$ cat src/rtl/pipe_stall_ctrl_pkg.sv
// Shared encodings for the pipeline stall/flush sequencer: FSM states,
// stall-vector bit positions and the per-stage stall masks.
package pipe_stall_ctrl_pkg;

  typedef enum logic [1:0] {
    ST_RUN   = 2'd0,
    ST_MDU   = 2'd1,
    ST_FLUSH = 2'd2
  } state_t;

  localparam int STALL_W   = 6;
  localparam int STL_PC    = 0;
  localparam int STL_IF_ID = 1;
  localparam int STL_ID_EX = 2;
  localparam int STL_EX_MEM = 3;
  localparam int STL_MEM_WB = 4;
  localparam int STL_RSVD  = 5;

  // A request from stage k freezes stage k and everything upstream of it.
  localparam logic [STALL_W-1:0] MASK_IF  = 6'b000011;
  localparam logic [STALL_W-1:0] MASK_ID  = 6'b000111;
  localparam logic [STALL_W-1:0] MASK_EX  = 6'b001111;
  localparam logic [STALL_W-1:0] MASK_MEM = 6'b011111;

endpackage

$ cat src/rtl/pipe_stall_ctrl_mdu_cycle_counter.sv
// Down-counter timing the multi-cycle EX op: load, gated decrement, clear, zero flag.
module mdu_cycle_counter #(
  parameter int CNT_W = 6
) (
  input  logic             clk,
  input  logic             rst,
  input  logic             load,
  input  logic [CNT_W-1:0] load_val,
  input  logic             dec_en,
  input  logic             clear,
  output logic [CNT_W-1:0] cnt,
  output logic             zero
);

  always_ff @(posedge clk) begin
    if (rst || clear) begin
      cnt <= '0;
    end else if (load) begin
      cnt <= load_val;
    end else if (dec_en && (cnt != '0)) begin
      cnt <= cnt - 1'b1;
    end
  end

  assign zero = (cnt == '0);

endmodule

$ cat src/rtl/pipe_stall_ctrl.sv
// Central stall/flush sequencer: merges stage stall requests, times the MDU busy
// window and sequences the one-cycle exception flush with PC redirect.
module pipe_stall_ctrl
  import pipe_stall_ctrl_pkg::*;
#(
  parameter int MDU_CYCLES = 32,
  parameter int CNT_W      = 6,
  parameter int ADDR_W     = 32
) (
  input  logic              clk,
  input  logic              rst,
  input  logic              stallreq_if,
  input  logic              stallreq_id,
  input  logic              stallreq_mem,
  input  logic              mdu_start,
  input  logic              excp_valid,
  input  logic [ADDR_W-1:0] excp_pc,
  output logic [5:0]        stall,
  output logic              flush,
  output logic              redirect,
  output logic [ADDR_W-1:0] new_pc,
  output logic              mdu_busy,
  output logic              mdu_done,
  output logic              mdu_cancel
);

  localparam logic [CNT_W-1:0] MDU_LOAD = CNT_W'(MDU_CYCLES - 1);

  state_t           state;
  state_t           state_nxt;
  logic [CNT_W-1:0] cnt;
  logic             cnt_zero;
  logic             cnt_load;
  logic             cnt_dec;
  logic             cancel_q;
  logic             ex_busy;
  logic [5:0]       stall_raw;

  mdu_cycle_counter #(
    .CNT_W(CNT_W)
  ) u_cnt (
    .clk      (clk),
    .rst      (rst),
    .load     (cnt_load),
    .load_val (MDU_LOAD),
    .dec_en   (cnt_dec),
    .clear    (excp_valid),
    .cnt      (cnt),
    .zero     (cnt_zero)
  );

  always_ff @(posedge clk) begin
    if (rst) begin
      state    <= ST_RUN;
      cancel_q <= 1'b0;
      new_pc   <= '0;
    end else begin
      state    <= state_nxt;
      cancel_q <= (state == ST_MDU) && excp_valid;
      if (excp_valid) begin
        new_pc <= excp_pc;
      end
    end
  end

  // Exceptions win over everything, including a same-cycle mdu_start or done.
  always_comb begin
    state_nxt = state;
    cnt_load  = 1'b0;
    cnt_dec   = 1'b0;
    unique case (state)
      ST_RUN: begin
        if (excp_valid) begin
          state_nxt = ST_FLUSH;
        end else if (mdu_start) begin
          state_nxt = ST_MDU;
          cnt_load  = 1'b1;
        end
      end
      ST_MDU: begin
        cnt_dec = !stallreq_mem && !cnt_zero;
        if (excp_valid) begin
          state_nxt = ST_FLUSH;
        end else if (cnt_zero) begin
          state_nxt = ST_RUN;
        end
      end
      ST_FLUSH: begin
        state_nxt = excp_valid ? ST_FLUSH : ST_RUN;
      end
      default: begin
        state_nxt = ST_RUN;
      end
    endcase
  end

  assign ex_busy = (state == ST_MDU) && !cnt_zero;

  always_comb begin
    stall_raw = '0;
    if (stallreq_if)  stall_raw = stall_raw | MASK_IF;
    if (stallreq_id)  stall_raw = stall_raw | MASK_ID;
    if (ex_busy)      stall_raw = stall_raw | MASK_EX;
    if (stallreq_mem) stall_raw = stall_raw | MASK_MEM;
  end

  // While reset is held the FSM may still show its old state; mask every output.
  assign stall      = (rst || excp_valid || (state == ST_FLUSH)) ? '0 : stall_raw;
  assign mdu_busy   = ex_busy && !rst;
  assign mdu_done   = (state == ST_MDU) && cnt_zero && !excp_valid && !rst;
  assign flush      = (state == ST_FLUSH) && !rst;
  assign redirect   = (state == ST_FLUSH) && !rst;
  assign mdu_cancel = cancel_q && !rst;

endmodule

$ cat config.mk
export PLATFORM = asap7
export DESIGN_NAME = pipe_stall_ctrl
export DESIGN_NICKNAME = d
export VERILOG_FILES = /design/src/rtl/pipe_stall_ctrl_pkg.sv /design/src/rtl/pipe_stall_ctrl_mdu_cycle_counter.sv /design/src/rtl/pipe_stall_ctrl.sv
export SDC_FILE = /design/constraint.sdc
export NUM_CORES = 1
export LEC_CHECK = 0
export BUFFER_PORTS_ARGS = -buffer_cell BUFx2_ASAP7_75t_R
export CORE_ASPECT_RATIO = 0.75
export CORE_MARGIN = 1.2
export CORE_UTILIZATION = 50
export CORNER = BC
export DETAILED_ROUTE_END_ITERATION = 12
export PLACE_DENSITY = 0.8
export SLEW_MARGIN = 20
export SYNTH_ARGS = -nofsm -noshare
export SYNTH_HDL_FRONTEND = slang
export SYNTH_HIERARCHICAL = 1
export SYNTH_MINIMUM_KEEP_SIZE = 0
export SYNTH_SLANG_ARGS = --single-unit
$ cat constraint.sdc
# times in ps, capacitances in fF
create_clock -name clk -period 465 [get_ports clk]
set_clock_uncertainty 20 [all_clocks]
set_input_delay 93 -clock clk [delete_from_list [all_inputs] [get_ports clk]]
set_output_delay 93 -clock clk [all_outputs]
set_load 2 [all_outputs]
# == Word level (Yosys, flattened, before mapping) ==
# Index checks and enable logic that the tools add are counted.
# classes
shift,0
n_mux,17
n_div,0
bitwise,0
order_cmp,0
multipliers,0
n_eq_ne,4
n_reduce_logical,22
add_sub_neg,1
# op_table
cell,count
5-bit 2-to-1 mux,3
2-bit 2-to-1 mux,6
1-bit logical AND,10
6-bit zero test,1
6-bit 2-to-1 mux,1
"3-bit != test, second input constant",2
2-bit one-hot mux with 3 select lines,1
6-bit nonzero test,1
"6-bit by 1-bit subtractor with 6-bit output, second input constant",1
1-bit zero test,4
1-bit 2-to-1 mux,4
4-bit 2-to-1 mux,1
3-bit 2-to-1 mux,1
"2-bit by 1-bit equality test with 1-bit output, second input constant",1
"2-bit equality test, second input constant",1
2-bit zero test,1
1-bit logical OR,2
2-bit AND reduction,1
2-bit nonzero test,1
2-bit OR reduction,1
# totals
ff_bits,41
latch_bits,0
ramBits,0
mem_count,0
romBits,0
out_inout_bits,43
wordCells,49
inputBits,39

# == Depth between registers and ports, before layout ==
# Gate-level depths: netlist (run 1).
# depth
depth_word,7
ltp_mapped,7
depth_no_buf,7

# == Cells and area by module ==
# Netlist (run 1), hierarchy kept.
# modules_own_cells
module,seq_area_each_um2,area_each_um2,cells_per_inst,n_inst
pipe_stall_ctrl,10.206,21.447,171,1
mdu_cycle_counter,1.750,6.474,49,1

# == Least setup slack after synthesis (run 1) ==
# No wires, ideal clock.
# synth_timing
path_type,input to output
start,input port rst
end,output port redirect
t_required_ps,352.0
setup_slack_ps,179.2
path_buffers,2
arrival_time_ps,172.8
path_stages,4
path_cell_list,INVx1 BUFx2 AND3x1 BUFx2
# synth_between
elab_chain_cells,2
# synth_lines
element,line,text
start: declaration,pipe_stall_ctrl.sv:11,"input logic rst,"
1-bit zero test,n/a,
1-bit logical AND,n/a,
end: declaration,pipe_stall_ctrl.sv:20,"output logic redirect,"
# Every way passes these cells.

# == Worst setup path in the final report (run 1) ==
# layout_timing
start,register u_cnt.cnt[0]
end,output port stall[0]
# layout_between
elab_chain_cells,6
# layout_lines
element,line,text
start: declaration,pipe_stall_ctrl_mdu_cycle_counter.sv:11,"output logic [CNT_W-1:0] cnt,"
start signal: assignment,pipe_stall_ctrl_mdu_cycle_counter.sv:19,cnt <= load_val;
start signal: assignment,pipe_stall_ctrl_mdu_cycle_counter.sv:21,cnt <= cnt - 1'b1;
6-bit zero test,pipe_stall_ctrl_mdu_cycle_counter.sv:25,assign zero = (cnt == '0);
via cnt_zero,pipe_stall_ctrl.sv:32,logic cnt_zero;
1-bit zero test,pipe_stall_ctrl.sv:97,assign ex_busy = (state == ST_MDU) && !cnt_zero;
1-bit logical AND,pipe_stall_ctrl.sv:97,
4-bit 2-to-1 mux,pipe_stall_ctrl.sv:103,if (ex_busy) stall_raw = stall_raw | MASK_EX;
5-bit 2-to-1 mux,pipe_stall_ctrl.sv:104,if (stallreq_mem) stall_raw = stall_raw | MASK_MEM;
6-bit 2-to-1 mux,pipe_stall_ctrl.sv:108,assign stall = (rst || excp_valid || (state == ST_FLUSH)) ? '0 : stall_raw;
end: declaration,pipe_stall_ctrl.sv:18,"output logic [5:0] stall,"
# The timed path passes the listed nets, and every way through them passes these cells.

==> run metrics, run 1 <==
row count 23; hold buffer count at cts 0; CTS root buffer BUFx2; WL final 537 microns; worst-skew pair later-pin latency 39 ps; DP Wirelength ~410 microns; grt ovf 0; RSZ-0062 raised after global routing no; slowest CP cell DFFHQNx1; die area 97.6 sq um; Resize count post-CTS 0; die width 11.0 microns; design area between 30 and 40 sq um; R2R Path Start u_cnt/cnt[0]$_SDFFE_PP0P_; WHS Path Cells 2; Post-Syn Area per Cell 0.128 sq um; H-tree depth 2; Leakage 20.4 nW; Rel. slew slack 43.0%; total power draw slightly below 0.0003 W; synth warn 33; P&R area growth vs syn 26.1%; Worst-path clk slew 26 ps; Crit Path Max Fanout 6; routability cong. approximately 0.52; Power Density roughly 8400 mW/mm^2; Routed Antenna Nets 0; postcts setup bufs 0; IR drop worst, VDD roughly 3.2 mV; critical path class register to output port; Max-cap violations 0; Final nets about 340; Die H around 8.9 microns; fin crit period 335 ps; # setup viols final 0; Max Clk Rate 2980 MHz; min-delay src u_cnt/cnt[2]$_SDFFE_PP0P_; Critical path buffers and inverters 2; number of diodes 0; Cell Area, Synth about 28 sq um; pins over their slew limit 0; Hold Crit Class register to register; core area roughly 53 sq um; drt wl/cell about 1.6 microns; crit path capture type output port; # DRC 0; Post-Route Setup TNS 0 ps; cts bufs inserted 5; DR pass1 iterations 4; Top Metal Used M5; CTS tree built; Final Hold Fails 0; first-pass GRT wire length roughly 840 microns; Worst Setup Start Kind register; # fillers about 310; sum of routed wire segments on M2 232 microns; vias in the first global route 1850; Worst Path Required 352 ps; M4 wire len 68 microns; Top delay family on crit path simple AND/OR/NAND/NOR gates; deepest clock path buffer count 2; I/O Pins slightly above 80; Routed M3 length 205 microns; actual slew at the worst max-slew pin 183 ps; share of cells above drive strength 1 48.0%; Critical Path AT 222 ps; Sinks on Clock Net 41; Port Buf Inserts 80; routed vias/inst slightly above 6; Starting Density 52.5%; Post-Syn Instances ~220; GR Util All Layers 6.67%; Starting DRT DRC Count 52; fin util 66.3%; Area after DPL 34.2 sq um; maximum number of pins on one net before global-route repair 66; Hold Slack 32.0 ps; WHS Endpoint u_cnt/cnt[2]$_SDFFE_PP0P_; status complete, no violations; CP max stage delay 55 ps; r2r setup slk 201 ps; critical path, cell by cell NAND3x1 > NOR2x1 > INVx1 > AND4x1 > AO21x1 > BUFx2; RR Endpoint u_cnt/cnt[4]$_SDFFE_PP0P_; final critical-path share of the clock period between 70% and 80%; worst-case reg-to-reg path depth 7; routed vias 2099
[metal layers]
metal	up-vias	GRT usage [%]
M7	-	0
M6	0	0
M5	0	3.49
M4	34	3.30
M3	134	10.2
M2	1062	16.1
M1	869	-
[state kept, by name, summed over array words and instances (netlist names)]
register and cells:
new_pc 32, cancel_q 1, u_cnt/cnt 6, state 2
[worst reg2reg max path: cells and delay by family, from the launching register on]
| kind | cells | stage delay [ps] |
|---|---|---|
| AO/OA/AOI/OAI | 1 | 19 |
| flip-flops | 1 | 55 |
| AND/OR/NAND/NOR | 6 | 163 |
[worst max-delay path by stage]
stage               depth (start not counted)  endpoint  slack, ps                      start
CTS                                         6  stall[0]        131  u_cnt/cnt[0]$_SDFFE_PP0P_
global route                                6  stall[0]        121  u_cnt/cnt[0]$_SDFFE_PP0P_
global placement                            5  stall[1]        166                        rst
detailed placement                          5  stall[0]        166                        rst
finish                                      6  stall[0]        130  u_cnt/cnt[0]$_SDFFE_PP0P_
floorplan                                   4  redirect        179                        rst
[cell usage in the layout, fill, tap and decap left out, drive strengths merged, types with 2 or more instances in the layout]
master and n:
INV 43, OA21 6, AOI211 2, AO31 2, AND2 4, TIELO 2, OA31 2, AND4 6
TIEHI 5, OR3 3, AND3 3, NAND2 34, AO21 6, OA211 35, NOR2 7, NAND3 2
BUF 89, DFFHQN 41, OR2 2
[metrics by stage]
stage,setup WS [ps],cells
finish,130,344
global route,121,344
detailed placement,166,337
CTS,131,344
global placement,166,337
floorplan,179,223
[power breakdown]
group / switching (W) / total (W) / internal (W)
registers: 0.00000651 / 0.000147 / 0.000140
clock network: 0.0000443 / 0.0000926 / 0.0000483
logic: 0.0000262 / 0.0000558 / 0.0000296
total: 0.0000770 / 0.000295 / 0.000218
[cell type report]
type	count	area (sq um)	share of cell area, %
Multi-Input combinational cell	118	12.7	36.1
Tap cell	46	1.34	3.82
Tie cell	7	0.306	0.872
Sequential cell	41	12.0	34.1
Clock buffer	7	0.919	2.62
Inverter	43	1.90	5.40
Timing Repair Buffer	82	6.01	17.1
Power figures use the tool's default switching activity.
==> run 2: changes to the inputs <==
==> constraint.sdc (replaced) <==
# times in ps, capacitances in fF
create_clock -name clk -period 340 [get_ports clk]
set_clock_uncertainty 20 [all_clocks]
set_input_delay 68 -clock clk [delete_from_list [all_inputs] [get_ports clk]]
set_output_delay 68 -clock clk [all_outputs]
set_load 2 [all_outputs]
==> run metrics, run 2 (synthesized netlist as in run 1, its figures left out) <==
worst-case reg-to-reg path depth 7; Critical path buffers and inverters 2; actual slew at the worst max-slew pin between 150 and 200 ps; share of cells above drive strength 1 around 48%; number of diodes 0; r2r setup slk slightly below 80 ps; Worst Setup SP u_cnt/cnt[0]$_SDFFE_PP0P_; routed vias/inst between 6 and 7; DP Wirelength between 400 and 500 microns; deepest clock path buffer count 2; WHS Path Cells 2; Final Hold Fails 0; WL final roughly 530 microns; Leakage 20.4 nW; core area 53.0 sq um; WHS Endpoint cancel_q$_SDFF_PP0_; grt ovf 0; pins over their slew limit 0; drt wl/cell 1.54 microns; commonest cells after routing, fill and taps aside 85 x BUFx2, 42 x INVx1, 41 x DFFHQNx1; maximum number of pins on one net before global-route repair 66; commonest non-fill, non-tap cell in the layout BUFx2; Hold Crit Class input port to register; crit path capture type output port; Final nets between 300 and 400; critical path class register to output port; row count 23; Worst-path clk slew 25 ps; Max-cap violations 0; status complete, no violations; CTS tree built; critical path, cell by cell NAND3x1 > NOR2x1 > INVx1 > AND4x1 > AO21x1 > BUFx2; CP max stage delay 55 ps; vias in the first global route 1855; # fillers 323; largest registers new_pc x32, u_cnt/cnt x6, state x2; setup ws final 31.5 ps; GR Util All Layers 6.64%; Power Density around 11000 mW/mm^2; P&R area growth vs syn 26.1%; Crit Path Max Fanout 6; register bank with the most flops new_pc; min-delay src excp_valid; fin crit period 309 ps; final critical-path share of the clock period between 90 and 100%; Rel. slew slack 38.5%; # setup viols final 0; IR drop worst, VDD 5.42 mV; Worst Setup Start Kind register; Port Buf Inserts 80; Max Clk Rate 3240 MHz; Starting Density approximately 53%; DR pass1 iterations 4; Resize count post-CTS 0; RR Endpoint u_cnt/cnt[4]$_SDFFE_PP0P_; I/O Pins 82; die width ~11 microns; cts bufs inserted 5; RSZ-0062 raised after global routing no; Routed M3 length 209 microns; Routed Antenna Nets 0; Top delay family on crit path simple AND/OR/NAND/NOR gates; max reg flops 32; slowest CP cell DFFHQNx1; # DRC 0; Critical Path AT 221 ps; worst-skew pair later-pin latency 38 ps; Starting DRT DRC Count 37; M4 wire len 61 microns; Top Metal Used M5; Worst Path Required ~250 ps; routed vias approximately 2100; Die H 8.86 microns; first-pass GRT wire length between 800 and 900 microns; hold buffer count at cts 0; sum of routed wire segments on M2 225 microns; die area around 100 sq um; routability cong. 0.527; dpl ws about 78 ps; R2R Path Start u_cnt/cnt[0]$_SDFFE_PP0P_; postcts setup bufs 0; Post-Route Setup TNS 0 ps; CTS root buffer BUFx2; Sinks on Clock Net 41; H-tree depth 2
[run 2: worst register-to-register path: cells and delay by family (launching register included)]
kind             cells  stage delay, ps
flip-flops           1              55
AO/OA/AOI/OAI        1              19
AND/OR/NAND/NOR      6             160
[run 2: worst max-delay path by stage]
stage                     depth (start not counted)       end  slack, ps
after floorplan                                   6  stall[1]         82
after global placement                            6  stall[1]         80
after detailed placement                          6  stall[1]         78
after CTS                                         6  stall[1]         31
after global routing                              6  stall[0]         21
final                                             6  stall[0]         31
[run 2: metal layers]
metal | vias up | track usage, %
M1 | 869 | -
M2 | 1047 | 15.6
M3 | 124 | 10.4
M4 | 35 | 3.38
M5 | 0 | 3.49
M6 | 0 | 0
M7 | - | 0
[run 2: power breakdown]
| part | switching (W) | total, W | internal (W) |
|---|---|---|---|
| Combinational | 0.0000359 | 0.0000767 | 0.0000407 |
| Sequential | 0.00000884 | 0.000201 | 0.000192 |
| Clock | 0.0000597 | 0.000126 | 0.0000660 |
| Total | 0.000104 | 0.000403 | 0.000299 |
[run 2: final cells by class]
| class | count | area, sq um | share of cell area [%] |
|---|---|---|---|
| tie cells | 7 | 0.306 | 0.872 |
| repair buffers | 82 | 6.01 | 17.1 |
| clock buffers | 7 | 0.919 | 2.62 |
| multi-input cells | 118 | 12.7 | 36.1 |
| inverters | 43 | 1.90 | 5.40 |
| flip-flops and latches | 41 | 12.0 | 34.1 |
| well taps | 46 | 1.34 | 3.82 |
[run 2: stage by stage]
stage / hold slack, ps / area, sq um / total power [W] / util (%) / instances
after floorplan: 28.2 / 28.1 / 0.000259 / - / 223
after global placement: 31.2 / 34.2 / 0.000283 / 64.5 / 337
after detailed placement: 32.1 / 34.2 / 0.000284 / 64.5 / 337
after CTS: 24.5 / 35.1 / 0.000405 / 66.3 / 344
after global routing: 23.0 / 35.1 / 0.000415 / 66.3 / 344
final: 25.5 / 35.1 / 0.000403 / 66.3 / 344
==> run 3: changes to the inputs <==
--- a/config.mk
+++ b/config.mk
@@ -11,7 +11,7 @@
 export CORE_UTILIZATION = 50
 export CORNER = BC
 export DETAILED_ROUTE_END_ITERATION = 12
-export PLACE_DENSITY = 0.8
+export PLACE_DENSITY = 0.93
 export SLEW_MARGIN = 20
 export SYNTH_ARGS = -nofsm -noshare
 export SYNTH_HDL_FRONTEND = slang
==> constraint.sdc (replaced) <==
# times in ps, capacitances in fF
create_clock -name clk -period 340 [get_ports clk]
set_clock_uncertainty 20 [all_clocks]
set_input_delay 17 -clock clk [delete_from_list [all_inputs] [get_ports clk]]
set_output_delay 17 -clock clk [all_outputs]
set_load 2 [all_outputs]
==> run metrics, run 3 (synthesized netlist as in run 1, its figures left out) <==
Hold Crit Class input port to register; placed cells 336; Switching Fraction 28.6%; IR drop worst, VDD 4.11 mV; final critical-path share of the clock period 78.1%; Sinks on Clock Net 41; CP max stage delay 56 ps; Port Buf Inserts 80; RR Endpoint u_cnt/cnt[4]$_SDFFE_PP0P_; crit path capture type register; Critical Path AT 280 ps; Worst Setup Start Kind register; WHS Path Cells 4; Max Clk Rate 3770 MHz; die area 97.6 sq um; CTS root buffer BUFx2; Crit Path Max Fanout 7; Cell Count, Final, Fillers Out 446; grt ovf 0; routed vias 2641; routed vias/inst 5.92; cell internal pwr 0.000286 W; Power Density 9500 mW/mm^2; maximum number of pins on one net before global-route repair 66; Starting DRT DRC Count 88; # setup viols final 0; R2R Path Start u_cnt/cnt[0]$_SDFFE_PP0P_; Clock Power Share 23.2%; H-tree depth 2; deepest clock path buffer count 2; # DRC 0; design area ~42 sq um; Rel. slew slack 47.7%; routability cong. 0.519; number of diodes 0; P&R area growth vs syn 51.5%; share of cells above drive strength 1 61.3%; DR pass1 iterations 4; Worst Setup SP u_cnt/cnt[0]$_SDFFE_PP0P_; WHS Endpoint u_cnt/cnt[2]$_SDFFE_PP0P_; min-delay src stallreq_mem; Worst Path Required 355 ps; commonest cells after routing, fill and taps aside 188 x BUFx2, 42 x INVx1, 41 x DFFHQNx1; fin crit period around 270 ps; register bank with the most flops new_pc; CP most frequent cell NOR2x1; P_sw 0.000115 W; max reg flops 32; # fillers 252; Hold Slack between 4 and 5 ps; RSZ-0062 raised after global routing no; cts bufs inserted 5; DP Wirelength roughly 430 microns; Starting Density 52.5%; core area 53.0 sq um; Area after DPL approximately 34 sq um; critical path class register to register; pins over their slew limit 0; commonest non-fill, non-tap cell in the layout BUFx2; Post-Route Setup TNS 0 ps; Routed Antenna Nets 0; r2r setup slk 75 ps; drt wl/cell 1.62 microns; slowest CP cell DFFHQNx1; I/O Pins 82; Die H 8.86 microns; worst-skew pair later-pin latency between 30 and 40 ps; critical path, cell by cell NAND3x1 > NOR2x1 > OR3x1 > NOR2x1 > AND5x2 > AND3x1 > OA31x2; Final nets 438; GR Util All Layers 9.22%; die width 11.0 microns; Max-cap violations 0; total power draw between 0.0004 and 0.0005 W; vias in the first global route 2594; first-pass GRT wire length 1170 microns; worst-case reg-to-reg path depth 7; Worst-path clk slew 29 ps; combinational power share 26.5%; Seq pwr share 50.3%; CTS tree built; status complete, no violations; WL final 724 microns; actual slew at the worst max-slew pin 167 ps; row count 23; Leakage 24.5 nW; largest registers new_pc x32, u_cnt/cnt x6, state x2; Final Hold Fails 0
[run 3: final cells by class]
type | count | area [sq um] | area share, %
clock inverter | 1 | 0.0729 | 0.173
timing repair buffer | 183 | 13.4 | 31.7
sequential | 41 | 12.0 | 28.4
tie | 7 | 0.306 | 0.726
multi-input combinational | 118 | 12.7 | 30.1
clock buffer | 7 | 0.554 | 1.31
tap | 46 | 1.34 | 3.18
inverter | 43 | 1.90 | 4.50
[run 3: worst max-delay path: cells and delay by family, from the launching register on]
family	cells	cell delay, ps
AND/OR/NAND/NOR	6	162
flip-flops	1	56
AO/OA/AOI/OAI	1	19
[run 3: power groups by stage]
stage               clock network [W]  registers [W]   logic, W
floorplan                           0       0.000207  0.0000517
global placement                    0       0.000207  0.0000758
detailed placement                  0       0.000208  0.0000764
CTS                         0.0000929       0.000201   0.000104
global route                0.0000980       0.000202   0.000111
finish                      0.0000928       0.000202   0.000106
[run 3: through the flow]
| step | util [%] | setup slack (ps) |
|---|---|---|
| final | 79.6 | 74.5 |
| after detailed placement | 64.4 | 75.8 |
| after floorplan | - | 89.5 |
| after global placement | 64.4 | 81.7 |
| after global routing | 79.6 | 65.1 |
| after CTS | 79.4 | 77.3 |
[run 3: what timing repair did]
action / CTS / global route
endpoints found under the hold margin: 39 / 1
hold buffers: 101 / 1
resized for setup: 0 / 0
setup buffers: 0 / 0
[run 3: worst max path at each step]
stage | end | depth (start not counted) | slack [ps]
3_3_place_gp | u_cnt/cnt[4]$_SDFFE_PP0P_ | 7 | 82
2_1_floorplan | u_cnt/cnt[4]$_SDFFE_PP0P_ | 7 | 89
3_5_place_dp | u_cnt/cnt[4]$_SDFFE_PP0P_ | 7 | 76
6_report | u_cnt/cnt[4]$_SDFFE_PP0P_ | 7 | 75
4_1_cts | u_cnt/cnt[4]$_SDFFE_PP0P_ | 7 | 77
5_1_grt | stall[0] | 6 | 65
[run 3: metal layers]
metal,routed length (microns),track usage [%]
M2,257,18.6
M3,354,19.2
M4,80,3.58
M5,32,3.32
M6,0,0
M7,0,0
